**src/rtl/instr_mem_writer_if.sv**
```systemverilog
// Write-request, main-memory and cache-update signals of the instruction memory writer.
// The slave modport is the writer's view; the master modport is the loader/memory side.
interface instr_mem_writer_if;
    logic        wr_valid;
    logic        wr_ready;
    logic [15:0] wr_addr;
    logic [15:0] wr_data;

    logic        mem_we;
    logic [15:0] mem_addr;
    logic [15:0] mem_wdata;
    logic        mem_ack;

    logic        cache_we;
    logic [6:0]  cache_index;
    logic [8:0]  cache_tag;
    logic [15:0] cache_wdata;

    modport master (
        output wr_valid, wr_addr, wr_data, mem_ack,
        input  wr_ready, mem_we, mem_addr, mem_wdata,
        input  cache_we, cache_index, cache_tag, cache_wdata
    );

    modport slave (
        input  wr_valid, wr_addr, wr_data, mem_ack,
        output wr_ready, mem_we, mem_addr, mem_wdata,
        output cache_we, cache_index, cache_tag, cache_wdata
    );
endinterface

```
**src/rtl/instr_mem_writer.sv**
```systemverilog
// Buffers instruction-word writes in a small FIFO and commits each one to main memory,
// then to the matching direct-mapped cache line once memory has acknowledged it.
module instr_mem_writer #(
    parameter int unsigned DEPTH = 4,
    parameter int unsigned CNT_W = 8
) (
    input  logic               clk,
    input  logic               reset,
    instr_mem_writer_if.slave  bus,
    output logic               idle,
    output logic [CNT_W-1:0]   writes_done
);
    localparam int unsigned      PTR_W   = $clog2(DEPTH);
    localparam logic [PTR_W:0]   FULL    = (PTR_W + 1)'(DEPTH);
    localparam logic [PTR_W:0]   CNT_ONE = (PTR_W + 1)'(1);
    localparam logic [PTR_W-1:0] PTR_ONE = PTR_W'(1);

    typedef enum logic [1:0] {StIdle, StWrite, StUpdate} state_e;

    state_e state_q, state_d;

    logic [15:0]      buf_addr [DEPTH];
    logic [15:0]      buf_data [DEPTH];
    logic [PTR_W-1:0] wr_ptr_q, wr_ptr_d;
    logic [PTR_W-1:0] rd_ptr_q, rd_ptr_d;
    logic [PTR_W:0]   count_q, count_d;
    logic             ready, push, pop;
    logic [15:0]      head_addr, head_data;

    logic             mem_we_q, mem_we_d;
    logic [15:0]      mem_addr_q, mem_addr_d;
    logic [15:0]      mem_wdata_q, mem_wdata_d;
    logic             cache_we_q, cache_we_d;
    logic [6:0]       cache_index_q, cache_index_d;
    logic [8:0]       cache_tag_q, cache_tag_d;
    logic [15:0]      cache_wdata_q, cache_wdata_d;
    logic [CNT_W-1:0] done_q, done_d;

    // Ready depends only on the registered count, so a pop never frees a slot same-cycle.
    assign ready     = (count_q < FULL);
    assign push      = bus.wr_valid && ready;
    assign pop       = (state_q == StIdle) && (count_q != '0);
    assign head_addr = buf_addr[rd_ptr_q];
    assign head_data = buf_data[rd_ptr_q];

    always_comb begin
        wr_ptr_d = push ? wr_ptr_q + PTR_ONE : wr_ptr_q;
        rd_ptr_d = pop  ? rd_ptr_q + PTR_ONE : rd_ptr_q;
        case ({push, pop})
            2'b10:   count_d = count_q + CNT_ONE;
            2'b01:   count_d = count_q - CNT_ONE;
            default: count_d = count_q;
        endcase
    end

    always_ff @(posedge clk) begin
        if (push) begin
            buf_addr[wr_ptr_q] <= bus.wr_addr;
            buf_data[wr_ptr_q] <= bus.wr_data;
        end
    end

    always_comb begin
        state_d       = state_q;
        mem_we_d      = mem_we_q;
        mem_addr_d    = mem_addr_q;
        mem_wdata_d   = mem_wdata_q;
        cache_we_d    = cache_we_q;
        cache_index_d = cache_index_q;
        cache_tag_d   = cache_tag_q;
        cache_wdata_d = cache_wdata_q;
        done_d        = done_q;
        unique case (state_q)
            StIdle: begin
                if (pop) begin
                    state_d       = StWrite;
                    mem_we_d      = 1'b1;
                    mem_addr_d    = head_addr;
                    mem_wdata_d   = head_data;
                    cache_index_d = head_addr[6:0];
                    cache_tag_d   = head_addr[15:7];
                    cache_wdata_d = head_data;
                end
            end
            StWrite: begin
                // Memory must accept the word before the cache line is touched.
                if (bus.mem_ack) begin
                    state_d    = StUpdate;
                    mem_we_d   = 1'b0;
                    cache_we_d = 1'b1;
                end
            end
            StUpdate: begin
                state_d    = StIdle;
                cache_we_d = 1'b0;
                done_d     = done_q + CNT_W'(1);
            end
            default: state_d = StIdle;
        endcase
    end

    always_ff @(posedge clk or posedge reset) begin
        if (reset) begin
            state_q       <= StIdle;
            wr_ptr_q      <= '0;
            rd_ptr_q      <= '0;
            count_q       <= '0;
            mem_we_q      <= 1'b0;
            mem_addr_q    <= '0;
            mem_wdata_q   <= '0;
            cache_we_q    <= 1'b0;
            cache_index_q <= '0;
            cache_tag_q   <= '0;
            cache_wdata_q <= '0;
            done_q        <= '0;
        end else begin
            state_q       <= state_d;
            wr_ptr_q      <= wr_ptr_d;
            rd_ptr_q      <= rd_ptr_d;
            count_q       <= count_d;
            mem_we_q      <= mem_we_d;
            mem_addr_q    <= mem_addr_d;
            mem_wdata_q   <= mem_wdata_d;
            cache_we_q    <= cache_we_d;
            cache_index_q <= cache_index_d;
            cache_tag_q   <= cache_tag_d;
            cache_wdata_q <= cache_wdata_d;
            done_q        <= done_d;
        end
    end

    assign bus.wr_ready    = ready;
    assign bus.mem_we      = mem_we_q;
    assign bus.mem_addr    = mem_addr_q;
    assign bus.mem_wdata   = mem_wdata_q;
    assign bus.cache_we    = cache_we_q;
    assign bus.cache_index = cache_index_q;
    assign bus.cache_tag   = cache_tag_q;
    assign bus.cache_wdata = cache_wdata_q;
    assign idle            = (state_q == StIdle) && (count_q == '0);
    assign writes_done     = done_q;
endmodule

```
**src/flat_wrapper.sv**
```systemverilog
// flat-port wrapper written by rule: the top's interface ports become plain ports
module instr_mem_writer_flat 
#(
    parameter int unsigned DEPTH = 4,
    parameter int unsigned CNT_W = 8
)
  (clk, reset, idle, writes_done, bus_wr_valid, bus_wr_addr, bus_wr_data, bus_mem_ack, bus_wr_ready, bus_mem_we, bus_mem_addr, bus_mem_wdata, bus_cache_we, bus_cache_index, bus_cache_tag, bus_cache_wdata);
  instr_mem_writer_if bus_i ();
  input  logic clk;
  input  logic reset;
  output logic idle;
  output logic [CNT_W-1:0] writes_done;
  input wire logic [$bits(bus_i.wr_valid)-1:0] bus_wr_valid;
  input wire logic [$bits(bus_i.wr_addr)-1:0] bus_wr_addr;
  input wire logic [$bits(bus_i.wr_data)-1:0] bus_wr_data;
  input wire logic [$bits(bus_i.mem_ack)-1:0] bus_mem_ack;
  output wire logic [$bits(bus_i.wr_ready)-1:0] bus_wr_ready;
  output wire logic [$bits(bus_i.mem_we)-1:0] bus_mem_we;
  output wire logic [$bits(bus_i.mem_addr)-1:0] bus_mem_addr;
  output wire logic [$bits(bus_i.mem_wdata)-1:0] bus_mem_wdata;
  output wire logic [$bits(bus_i.cache_we)-1:0] bus_cache_we;
  output wire logic [$bits(bus_i.cache_index)-1:0] bus_cache_index;
  output wire logic [$bits(bus_i.cache_tag)-1:0] bus_cache_tag;
  output wire logic [$bits(bus_i.cache_wdata)-1:0] bus_cache_wdata;
  assign bus_i.wr_valid = bus_wr_valid;
  assign bus_i.wr_addr = bus_wr_addr;
  assign bus_i.wr_data = bus_wr_data;
  assign bus_i.mem_ack = bus_mem_ack;
  assign bus_wr_ready = bus_i.wr_ready;
  assign bus_mem_we = bus_i.mem_we;
  assign bus_mem_addr = bus_i.mem_addr;
  assign bus_mem_wdata = bus_i.mem_wdata;
  assign bus_cache_we = bus_i.cache_we;
  assign bus_cache_index = bus_i.cache_index;
  assign bus_cache_tag = bus_i.cache_tag;
  assign bus_cache_wdata = bus_i.cache_wdata;
  instr_mem_writer #(.DEPTH(DEPTH), .CNT_W(CNT_W)) u_core (.clk(clk), .reset(reset), .bus(bus_i), .idle(idle), .writes_done(writes_done));
endmodule
```
**config.mk**
```make
export PLATFORM = asap7
export DESIGN_NAME = instr_mem_writer_flat
export DESIGN_NICKNAME = d
export VERILOG_FILES = /design/src/rtl/instr_mem_writer_if.sv /design/src/rtl/instr_mem_writer.sv /design/src/flat_wrapper.sv
export SDC_FILE = /design/constraint.sdc
export NUM_CORES = 1
export LEC_CHECK = 0
export BUFFER_PORTS_ARGS = -buffer_cell BUFx4_ASAP7_75t_R
export CORE_UTILIZATION = 35
export CORNER = BC
export CTS_CLUSTER_SIZE = 25
export DETAILED_ROUTE_END_ITERATION = 12
export PLACE_DENSITY_LB_ADDON = 0.3
export SLEW_MARGIN = 30
export SYNTH_ARGS = -nofsm -noshare
export SYNTH_HDL_FRONTEND = slang
export SYNTH_SLANG_ARGS = --single-unit
```
**constraint.sdc**
```tcl
# times in ps, capacitances in fF
create_clock -name clk -period 210 [get_ports clk]
set_input_delay 42 -clock clk [delete_from_list [all_inputs] [get_ports clk]]
set_output_delay 42 -clock clk [all_outputs]
set_load 1 [all_outputs]
```
After elaboration in Yosys (flattened, before gate mapping) --
Memories as Yosys holds them, arrays and structs flattened. A register that Yosys moved wholly into a read port is not among the register bits. Index checks and enable logic that the tools add are counted.
Word-level totals: bits in writable memories 128, memories 2, output and inout bits 76, register bits after elaboration 51, bits of input ports 36, word-level logic and storage cells 48
Operators by class: reduce and logical (&&, ||, !) cells 13, $lt $le $gt $ge 1, $add $sub $neg 5, eq/ne operators 6, mux-type cells 11
Memory list:
- u_core.buf_addr | depth 4, bits a word 16, rd ports 1, clocked after memory_dff 0, wr ports 1, line instr_mem_writer.sv:22 | logic [15:0] buf_addr [DEPTH];
- u_core.buf_data | depth 4, bits a word 16, rd ports 1, clocked after memory_dff 1, wr ports 1, line instr_mem_writer.sv:23 | logic [15:0] buf_data [DEPTH];
Operators with widths (number):
- adder 8 x 1 -> 8 bit (second input constant) | 1
- one-hot mux 3 bit (2 select lines) | 1
- AND reduction 2 bit | 3
- nonzero test 2 bit | 3
- 2-to-1 mux 1 bit | 5
- adder 2 x 1 -> 2 bit (second input constant) | 2
- == test 2 x 1 -> 1 bit (second input constant) | 2
- == test 2 bit (second input constant) | 2
- 2-to-1 mux 2 bit | 2
- one-hot mux 1 bit (2 select lines) | 2
- one-hot mux 2 bit (2 select lines) | 1
- adder 3 x 1 -> 3 bit (second input constant) | 1
- logical AND 1 bit | 3
- zero test 3 bit | 1
- less-than comparator 3 bit (second input constant) | 1
- AND reduction 3 bit | 1
- nonzero test 3 bit | 1
- subtractor 3 x 1 -> 3 bit (second input constant) | 1
- zero test 2 bit | 1
- != test 2 x 1 -> 1 bit (second input constant) | 1
- != test 2 bit (second input constant) | 1

Depth between registers and ports, before layout --
Gate-level depths: netlist of the first run.
depth in word-level cells 4, gate-level depth with buffers 7, mapped depth without buffers 4

Least setup slack after synthesis of the first run --
No wires, ideal clock.
kind register to register, from register u_core.count_q[2], to memory u_core.buf_addr[3][0], library setup time 15.0 ps, data required time 195.0 ps, buffers on the path 3, cell stages (with the launch flop) 8, slack 35.9 ps, arrival 159.1 ps, period minus slack after synthesis 174.1 ps, cells stage by stage DFFASRHQNx1 BUFx6f NAND2x2 OR3x1 BUFx6f BUFx12f NAND2x1 OA21x2
On the way: cells in the longest elaborated chain, start to end 4
RTL lines:
- start, declared | line instr_mem_writer.sv:26 | logic [PTR_W:0] count_q, count_d;
- start signal, assigned | line instr_mem_writer.sv:120 | count_q <= count_d;
- less-than comparator 3 bit | line instr_mem_writer.sv:40 | assign ready = (count_q < FULL);
- logical AND 1 bit | line instr_mem_writer.sv:41 | assign push = bus.wr_valid && ready;
- 2-to-1 mux 1 bit | line instr_mem_writer.sv:57 | if (push) begin
- 2-to-1 mux 1 bit (not written as such) | line instr_mem_writer.sv:58 | buf_addr[wr_ptr_q] <= bus.wr_addr;
- end, declared | line instr_mem_writer.sv:22
No other way between the ends.

Worst setup path in the final report of the first run --
from register u_core.state_q[0], to output idle
On the way: cells in the longest elaborated chain, start to end 2
RTL lines:
- start, declared | line instr_mem_writer.sv:20 | state_e state_q, state_d;
- start signal, assigned | line instr_mem_writer.sv:104 | state_q <= StIdle;
- start signal, assigned | line instr_mem_writer.sv:117 | state_q <= state_d;
- zero test 2 bit | line instr_mem_writer.sv:140 | assign idle = (state_q == StIdle) && (count_q == '0);
- logical AND 1 bit | line instr_mem_writer.sv:140
- end, declared | line flat_wrapper.sv:11 | output logic idle;
No other way between the ends.

==> implementation parameters, run 1 <==
Parameter                              Value

Power and ir drop
  Peak VDD IR    17.7 mV
  Power per unit of standard cell area    53,100 nW/um^2
  Overall power consumption    0.00740 W
  Internal portion of total power    0.00499 W
  Switching fraction of total power    0.325
  Combinational fraction of design power    0.462
  Fraction of power consumed by the clock network    0.147
  P_sw    0.00241 W
  Fraction of power consumed by sequential logic    0.391
  Pleak    81.4 nW

Clock network
  Number of buffers inserted during clock tree synthesis    17
  Root Driver    BUFx4
  Clk Latency, worst-skew pair    64 ps
  Clock sink count    179
  Clock Tree Buf Depth    2
  Clock transition at path regs    18 ps
  Clock tree from TritonCTS    built
  CTS H-tree depth    4

Setup path
  Arrival time at the worst endpoint    161 ps
  Launching element type of the critical path    flop
  Required arrival time at the worst endpoint    168 ps
  Type of the worst setup path    reg2out
  Critical-path maximum fanout    3
  Kind of end point of the critical path    primary output

Yosys
  Top cells by count, synth    128 x DFFHQNx1, 114 x INVx1, 99 x AO21x1, 99 x NAND2x1, 97 x NOR2x1
  Synthesized cell area    117 um^2
  Leading cell types by total area after synthesis    DFFHQNx1 32%, DFFASRHQNx1 17%, AO21x1 7.4%
  Number of library cell types mapped by synthesis    26
  Portion of synthesized cell area occupied by the leading cell type    0.320
  Avg Cell Area, Syn    0.132 um^2
  Most common cell in the netlist    DFFHQNx1
  Prevailing post-synth register cell    DFFHQNx1
  Ys Warns    1
  Total of flip-flops plus latches after synthesis    179
  Sequential cell area fraction in the yosys report    0.486
  Post-Syn Instances    881
  Share of synthesized flip-flops with an asynchronous set or reset    0.285
  Largest area contributor in the synthesized netlist    DFFHQNx1

Drt
  Number of search-and-repair iterations in the first detailed-routing pass    3
  Violation count after the first detailed-route iteration    152
  Vias post-DR    7,547
  Antenna Violating Nets Remaining    0
  Total wire length    2170 um
  Routed via count divided by cell count    6.37
  Drc violations    0
  Post-detailed-route wirelength per cell    1.83 um

STA
  Max Clock Freq    4.92 GHz
  Period utilisation layout    0.968
  Count of final hold-check violations    0
  Max Transition Viols Final    0
  Worst slew pin tran    73.7 ps
  Clock skew after layout    3.82 ps
  Least setup slack across all paths after layout    6.66 ps
  Unrepaired setup endpoints after global routing    true
  Post-layout minimum cycle time    203 ps
  Slew headroom    0.770
  Final setup vio count    0

Floorplanning
  Total Die Area    410 um^2
  Core Rows    67
  Top Ports    112
  Core Footprint    329 um^2
  Die H    20.3 um
  Width of the die    20.3 um
  Starting Density    0.354

Place
  Detailed placer's ending HPWL    1430 um
  Number of cells in the design after placement    1,110
  Area post-placement    130 um^2
  Number of buffer cells added on primary ports    111
  RePlAce Congestion    0.515
  Post-placement worst setup slack    22.6 ps

Layout
  Antenna diodes    0
  Synthesis-to-layout area growth    19.5%
  Total of fill cells in the finished design    1,677
  Number of non-filler instances in the completed layout    1,185
  Design Area, Final    139 um^2
  Net count of the finished layout    1,074
  Proportion of layout cells with a drive suffix above 1    0.344

Worst hold path
  Hold WC Path Type    in2reg

Flow run
  Count of max-cap constraint violations    0

Outcome
  Run status    complete, no violations

GRT
  Largest net degree at the start of global routing    66
  Global-route wire length before repair    3450 um
  Total routing resource utilization after global routing    0.0652
  Remaining global-route overflow    0
  Vias in the first global route    6,973
-- worst paths after layout --
path                                     from                        end  slack [ps]  depth (start not counted)
max in group asynchronous               reset  u_core.bus.cache_wdata[6]         136                          5
min reg2reg                 u_core.bus.mem_we          u_core.bus.mem_we          39                          1
min                           bus_wr_addr[13]     u_core.buf_addr[2][13]           8                          3
min in group asynchronous               reset  u_core.bus.cache_index[1]          15                          4
max                         u_core.state_q[0]                       idle           7                          3
max reg2reg                u_core.rd_ptr_q[1]  u_core.bus.cache_index[2]          16                          5
-- power by group through the flow --
stage | Clock [W] | Sequential [W] | Combinational, W
global route | 0.00114 | 0.00293 | 0.00359
global placement | 0 | 0.00296 | 0.00333
CTS | 0.00110 | 0.00290 | 0.00344
finish | 0.00109 | 0.00289 | 0.00342
floorplan | 0 | 0.00291 | 0.00280
detailed placement | 0 | 0.00295 | 0.00335
-- placed cells by master, fill, tap and decap left out, types with 2 or more instances in the layout --
cell / count
TIEHIx1: 51
BUFx4f: 4
NOR2x1: 97
BUFx10: 16
AND3x1: 4
INVx6: 3
BUFx4: 111
BUFx3: 19
AO21x1: 99
INVx2: 2
BUFx6f: 9
OR5x1: 2
OAI21x1: 4
NAND2x1: 99
CKINVDCx5p33: 3
AND2x2: 5
DFFHQNx1: 128
BUFx2: 35
INVx5: 3
OA21x2: 65
OR3x1: 37
BUFx24: 2
AND4x2: 3
INVx1: 113
XNOR2x2: 11
DFFASRHQNx1: 51
OA211x2: 65
-- flip-flops by register name, indices dropped and copies added (netlist names) --
register,count
u_core.buf_addr,64
u_core.buf_data,64
u_core.bus.cache_wdata,16
u_core.bus.mem_addr,10
u_core.writes_done,8
u_core.bus.cache_index,6
u_core.count_q,3
u_core.rd_ptr_q,2
u_core.state_q,2
u_core.wr_ptr_q,2
u_core.bus.cache_we,1
u_core.bus.mem_we,1
-- repair_timing --
item,4_1_cts,5_1_grt
hold endpoints to repair,139,0
resized for setup,1,1
setup buffers,8,0
endpoints found under the setup margin,2,1
pin swaps,1,2
hold buffers,35,0
-- through the flow --
step	utilization	setup TNS, ps	hold WS (ps)
floorplan	-	0	37.0
global placement	0.395	0	39.4
detailed placement	0.395	0	39.2
CTS	0.423	0	7.00
global route	0.423	-0.704	4.65
finish	0.423	0	8.34
-- critical path, cell delays in order, from the launching register on --
cell,delay (ps)
DFFASRHQNx1,43
AND2x2,20
AND3x1,21
BUFx4f,14
-- cells by family after synthesis --
logic type,count (synthesis),synth area share
AO/OA/AOI/OAI,235,0.202
other,1,0.000375
XOR/XNOR,11,0.0151
buffers and inverters,203,0.106
flip-flops,179,0.486
AND/OR/NAND/NOR,252,0.191
-- routing by layer --
metal	up-vias	track usage	wire [um]
M6	0	0	0
M3	270	0.127	1020
M7	-	0	0
M4	74	0.0185	128
M1	3073	-	-
M5	0	0.0210	78
M2	4130	0.153	945
-- cell type report --
type / count / area, um^2 / area share
multi-input combinational: 498 / 47.7 / 0.342
timing repair buffer: 176 / 17.7 / 0.127
tie: 51 / 2.23 / 0.0160
clock inverter: 12 / 2.36 / 0.0169
sequential: 179 / 56.7 / 0.406
tap: 134 / 3.91 / 0.0280
inverter: 115 / 5.06 / 0.0363
clock buffer: 20 / 3.72 / 0.0267
Power figures use the tool's default switching activity.
==> run 2, diff against run 1 <==
- CORE_ASPECT_RATIO: default -> 1.2
==> implementation parameters, run 2 (synthesis results as in run 1) <==
Parameter                              Value

Power and ir drop
  Pleak    82.2 nW (was 81.4 nW)
  Power per unit of standard cell area    53,400 nW/um^2 (was 53,100 nW/um^2)
  Peak VDD IR    18.5 mV (was 17.7 mV)

STA
  Clock skew after layout    3.79 ps (was 3.82 ps)
  Worst hold slack across all endpoints    3.48 ps (was 8.34 ps)
  Period utilisation layout    0.965 (was 0.968)
  Unrepaired setup endpoints after global routing    true (unchanged)
  Total negative setup slack    0 ps (unchanged)
  Worst slew pin tran    65.5 ps (was 73.7 ps)
  Final setup vio count    0 (unchanged)
  Max Transition Viols Final    0 (unchanged)
  Least setup slack across all paths after layout    7.39 ps (was 6.66 ps)
  Max Clock Freq    4.94 GHz (was 4.92 GHz)
  Count of final hold-check violations    0 (unchanged)
  Post-layout minimum cycle time    203 ps (about the same)
  Slew headroom    0.795 (was 0.770)

Clock network
  Number of buffers inserted during clock tree synthesis    17 (unchanged)
  CTS H-tree depth    4 (unchanged)
  Clk Latency, worst-skew pair    63 ps (was 64 ps)
  Root Driver    BUFx4 (unchanged)
  Clock tree from TritonCTS    built (unchanged)
  Clock Tree Buf Depth    2 (unchanged)
  Clock sink count    179 (unchanged)
  Clock transition at path regs    14 ps (was 18 ps)

Place
  Number of cells in the design after placement    1,126 (was 1,110)
  Detailed placer's ending HPWL    1440 um (was 1430 um)
  RePlAce Congestion    0.525 (was 0.515)
  Post-placement worst setup slack    18.9 ps (was 22.6 ps)
  Number of buffer cells added on primary ports    111 (unchanged)

Layout
  Total of fill cells in the finished design    1,636 (was 1,677)
  Number of non-filler instances in the completed layout    1,199 (was 1,185)
  Commonest cells after routing, fill and taps aside    128 x DFFHQNx1, 113 x INVx1, 111 x BUFx4 (unchanged)
  Sequential standard cell area    56.7 um^2 (unchanged)
  Antenna diodes    0 (unchanged)
  Proportion of layout cells with a drive suffix above 1    0.347 (was 0.344)
  Layout Utilization    0.426 (was 0.423)
  Net count of the finished layout    1,076 (was 1,074)
  Most common library cell in the layout ignoring fill and taps    DFFHQNx1 (unchanged)
  Synthesis-to-layout area growth    19.6% (was 19.5%)
  Area used by multi-input combinational logic    47.8 um^2 (was 47.7 um^2)

Drt
  Number of search-and-repair iterations in the first detailed-routing pass    3 (unchanged)
  Post-detailed-route wirelength per cell    1.79 um (was 1.83 um)
  M4 layer wire length in the routed design    131 um (was 128 um)
  M2 Routed Length    915 um (was 945 um)
  Antenna Violating Nets Remaining    0 (unchanged)
  Total wire length    2150 um (was 2170 um)
  Routed via count divided by cell count    6.19 (was 6.37)
  Max Used Layer    M5 (unchanged)
  Violation count after the first detailed-route iteration    122 (was 152)
  Drc violations    0 (unchanged)
  Vias post-DR    7,426 (was 7,547)
  Length of routed M3 wiring    1030 um (was 1020 um)

Floorplanning
  Starting Density    0.356 (was 0.354)
  Total Die Area    411 um^2 (was 410 um^2)
  Top Ports    112 (unchanged)
  Die H    22.0 um (was 20.3 um)
  Core Footprint    328 um^2 (was 329 um^2)
  Width of the die    18.7 um (was 20.3 um)
  Core Rows    73 (was 67)

Setup path
  Type of the worst setup path    reg2out (unchanged)
  Launching element type of the critical path    flop (unchanged)
  Arrival time at the worst endpoint    161 ps (about the same)
  Kind of end point of the critical path    primary output (unchanged)
  Critical-path maximum fanout    7 (was 3)
  Required arrival time at the worst endpoint    168 ps (about the same)

GRT
  Global-route wire length before repair    3420 um (was 3450 um)
  Vias in the first global route    7,037 (was 6,973)
  Total routing resource utilization after global routing    0.0655 (was 0.0652)
  Remaining global-route overflow    0 (unchanged)
  Largest net degree at the start of global routing    73 (was 66)

Flow run
  Count of max-cap constraint violations    0 (unchanged)

Outcome
  Run status    complete, no violations (unchanged)

Worst hold path
  Hold WC Path Type    in2async (was in2reg)
## run 2: changes by cell type in the layout (fill, tap and decap cells not counted)
cell,delta
BUFx24,+2
BUFx3,+3
BUFx4f,-3
CKINVDCx5p33,-2
CKINVDCx6p67,-1
CKINVDCx8,-1
INVx3,+3
INVx5,+3
INVx6,-2
NAND2x1,-1
NAND2x2,+1
## run 2: worst paths after layout
| path | from | endpoint | slack (ps) | cells after the start |
|---|---|---|---|---|
| worst min-delay path | reset | u_core.bus.cache_index[1] | 3 | 3 |
| worst max-delay path | u_core.count_q[2] | idle | 7 | 3 |
| worst max register to register | u_core.rd_ptr_q[1] | u_core.bus.mem_addr[11] | 20 | 5 |
| max in group asynchronous | reset | u_core.bus.cache_wdata[4] | 147 | 4 |
| min in group clk | bus_wr_data[10] | u_core.buf_data[2][10] | 10 | 3 |
| worst min register to register | u_core.bus.mem_we | u_core.bus.mem_we | 40 | 1 |
## run 2: routing by layer
metal | up-vias | global-route usage
M4 | 72 | 0.0175
M7 | - | 0
M2 | 3991 | 0.149
M5 | 0 | 0.0263
M6 | 0 | 0
M3 | 286 | 0.129
M1 | 3077 | -
## run 2: metrics by stage
stage / cell area [um^2] / total power (W)
2_1_floorplan: 119 / 0.00571
3_3_place_gp: 131 / 0.00629
3_5_place_dp: 131 / 0.00631
4_1_cts: 139 / 0.00751
5_1_grt: 140 / 0.00774
6_report: 140 / 0.00745
## run 2: repair_timing
item	4_1_cts	5_1_grt
hold buffers	34	0
endpoints found under the hold margin	142	0
gates resized for setup	1	2
setup buffers	6	1
pin swaps	1	1
endpoints found under the setup margin	2	9
## run 2: power by group
part	switching, W	internal [W]	total, W
logic	0.00139	0.00203	0.00341
clock network	0.000530	0.000622	0.00115
registers	0.000455	0.00243	0.00289
total	0.00237	0.00508	0.00745
## run 2: worst max-delay path: stages (launching register included)
cell and delay [ps]:
DFFASRHQNx1 43, BUFx3 20, AND3x1 20, BUFx4f 13
## run 2: layout make-up
cell class                      instances  area share
Sequential cell                       179       0.406
Multi-Input combinational cell        498       0.342
Timing Repair Buffer                  178       0.128
Inverter                              115      0.0362
Clock buffer                           20      0.0309
Tap cell                              146      0.0305
Tie cell                               51      0.0160
Clock inverter                         12     0.00961
==> run 3, diff against run 2 <==
- CTS_BUF_LIST: default -> BUFx4_ASAP7_75t_R
==> implementation parameters, run 3 (synthesis results as in run 1) <==
Parameter                              Value

Power and ir drop
  P_sw    0.00234 W (was 0.00237 W)
  Combinational fraction of design power    0.486 (was 0.458)
  Switching fraction of total power    0.332 (was 0.318)
  Peak VDD IR    18.1 mV (was 18.5 mV)
  Internal portion of total power    0.00471 W (was 0.00508 W)
  Fraction of power consumed by sequential logic    0.408 (was 0.388)
  Power per unit of standard cell area    51,300 nW/um^2 (was 53,400 nW/um^2)
  Pleak    79.6 nW (was 82.2 nW)
  Fraction of power consumed by the clock network    0.106 (was 0.154)
  Overall power consumption    0.00705 W (was 0.00745 W)

Floorplanning
  Width of the die    18.7 um (unchanged)
  Top Ports    112 (unchanged)
  Total Die Area    411 um^2 (unchanged)
  Starting Density    0.356 (unchanged)
  Core Rows    73 (unchanged)
  Core Footprint    328 um^2 (unchanged)
  Die H    22.0 um (unchanged)

Place
  Number of buffer cells added on primary ports    111 (unchanged)
  RePlAce Congestion    0.525 (unchanged)
  Post-placement worst setup slack    18.9 ps (unchanged)
  Detailed placer's ending HPWL    1440 um (unchanged)

Drt
  Number of search-and-repair iterations in the first detailed-routing pass    3 (unchanged)
  Length of routed M3 wiring    1010 um (was 1030 um)
  Total wire length    2150 um (about the same)
  Max Used Layer    M5 (unchanged)
  Antenna Violating Nets Remaining    0 (unchanged)
  Violation count after the first detailed-route iteration    135 (was 122)
  M2 Routed Length    930 um (was 915 um)
  Routed via count divided by cell count    6.19 (about the same)
  M4 layer wire length in the routed design    126 um (was 131 um)
  Vias post-DR    7,433 (was 7,426)
  Post-detailed-route wirelength per cell    1.79 um (about the same)
  Drc violations    0 (unchanged)

Worst hold path
  Hold WC Path Type    in2async (unchanged)

STA
  Total negative setup slack    0 ps (unchanged)
  Count of final hold-check violations    0 (unchanged)
  Period utilisation layout    0.948 (was 0.965)
  Max Transition Viols Final    0 (unchanged)
  Post-layout minimum cycle time    199 ps (was 203 ps)
  Least setup slack across all paths after layout    11.0 ps (was 7.39 ps)
  Final setup vio count    0 (unchanged)
  Max Clock Freq    5.02 GHz (was 4.94 GHz)
  Clock skew after layout    3.90 ps (was 3.79 ps)
  Slew headroom    0.780 (was 0.795)
  Unrepaired setup endpoints after global routing    false (was true)
  Worst slew pin tran    70.3 ps (was 65.5 ps)

Setup path
  Required arrival time at the worst endpoint    168 ps (about the same)
  Launching element type of the critical path    flop (unchanged)
  Startpoint of the lowest-slack register-to-register path    u_core.rd_ptr_q[1] (unchanged)
  Capture point of the worst reg-to-reg path    u_core.bus.mem_addr[11] (unchanged)
  Type of the worst setup path    reg2out (unchanged)
  CP Depth    3 (unchanged)
  Capture point of the critical path    idle (unchanged)
  Worst Path Buf+Inv    2 (unchanged)
  Critical-path maximum fanout    6 (was 7)
  Kind of end point of the critical path    primary output (unchanged)
  Slowest-stage cell, CP    DFFASRHQNx1 (unchanged)
  Register-to-register setup slack    15 ps (was 20 ps)
  Length in cells of the worst reg-to-reg path    5 (unchanged)
  Critical Path Max Stage Delay    46 ps (was 43 ps)
  Critical-path cell list    BUFx3 -> AND3x1 -> BUFx4f (unchanged)
  Origin of the worst setup path    u_core.count_q[2] (unchanged)
  Dominant delay contributor by cell family on the critical path    flip-flops (unchanged)
  Arrival time at the worst endpoint    157 ps (was 161 ps)

Clock network
  Clock tree from TritonCTS    built (unchanged)
  Clock sink count    179 (unchanged)
  Clock transition at path regs    22 ps (was 14 ps)
  Number of buffers inserted during clock tree synthesis    17 (unchanged)
  Clk Latency, worst-skew pair    58 ps (was 63 ps)
  Root Driver    BUFx4 (unchanged)
  CTS H-tree depth    4 (unchanged)
  Clock Tree Buf Depth    2 (unchanged)

Layout
  Total of fill cells in the finished design    1,657 (was 1,636)
  Commonest cells after routing, fill and taps aside    128 x BUFx4, 128 x DFFHQNx1, 113 x INVx1 (was 128 x DFFHQNx1, 113 x INVx1, 111 x BUFx4)
  Net count of the finished layout    1,077 (was 1,076)
  Antenna diodes    0 (unchanged)
  Proportion of layout cells with a drive suffix above 1    0.347 (about the same)
  Synthesis-to-layout area growth    17.7% (was 19.6%)

Outcome
  Run status    complete, no violations (unchanged)

GRT
  Vias in the first global route    6,941 (was 7,037)
  Largest net degree at the start of global routing    73 (unchanged)
  Total routing resource utilization after global routing    0.0653 (was 0.0655)
  Global-route wire length before repair    3400 um (was 3420 um)
  Remaining global-route overflow    0 (unchanged)

Flow run
  Count of max-cap constraint violations    0 (unchanged)
## run 3: cell types whose count changed in the layout (fill, tap and decap cells not counted), sizes merged
cell,change
INV,+2
BUF,-1
## run 3: power by group through the flow
stage          Sequential, W  Combinational [W]  Clock, W
4_1_cts              0.00288            0.00343  0.000770
3_3_place_gp         0.00295            0.00334         0
5_1_grt              0.00292            0.00360  0.000806
3_5_place_dp         0.00295            0.00336         0
6_report             0.00288            0.00342  0.000750
2_1_floorplan        0.00291            0.00280         0
## run 3: final cells by class
class	count	area (um^2)	share of cell area
clock inverter	14	1.52	0.0110
multi-input combinational	498	47.8	0.348
tie	51	2.23	0.0162
timing repair buffer	179	18.0	0.131
clock buffer	18	1.84	0.0134
tap	146	4.26	0.0310
sequential	179	56.7	0.412
inverter	115	5.06	0.0368
## run 3: layer usage
| metal | global-route usage | vias to the layer above |
|---|---|---|
| M7 | 0 | - |
| M6 | 0 | 0 |
| M5 | 0.0268 | 0 |
| M4 | 0.0184 | 79 |
| M3 | 0.126 | 263 |
| M2 | 0.149 | 4012 |
| M1 | - | 3079 |
## run 3: what timing repair did
| action | CTS | global route |
|---|---|---|
| endpoints found under the hold margin | 94 | 20 |
| resized for setup | 1 | 2 |
| hold buffers | 29 | 5 |
| pin swaps | 0 | 2 |
| endpoints found under the setup margin | 1 | 11 |
| setup buffers | 5 | 3 |
## run 3: worst register-to-register path: cells and delay by family, from the launching register on
family                 cells  stage delay, ps
flip-flops                 1              59
AO/OA/AOI/OAI              2              38
AND/OR/NAND/NOR            2              53
buffers and inverters      1              32
## run 3: worst min path at each step
stage,end,depth (start not counted)
floorplan,u_core.bus.mem_we,1
global placement,u_core.bus.mem_we,1
detailed placement,u_core.bus.mem_we,1
CTS,u_core.buf_addr[1][2],2
global route,u_core.bus.cache_index[1],3
finish,u_core.bus.cache_index[1],3
## run 3: per-stage QoR
step	utilization	cells	hold WS (ps)	cell area, um^2
after floorplan	-	931	37.0	119
after global placement	0.399	1126	39.6	131
after detailed placement	0.399	1126	39.5	131
after CTS	0.417	1192	0.0535	137
after global routing	0.419	1200	2.18	137
final	0.419	1200	6.37	137
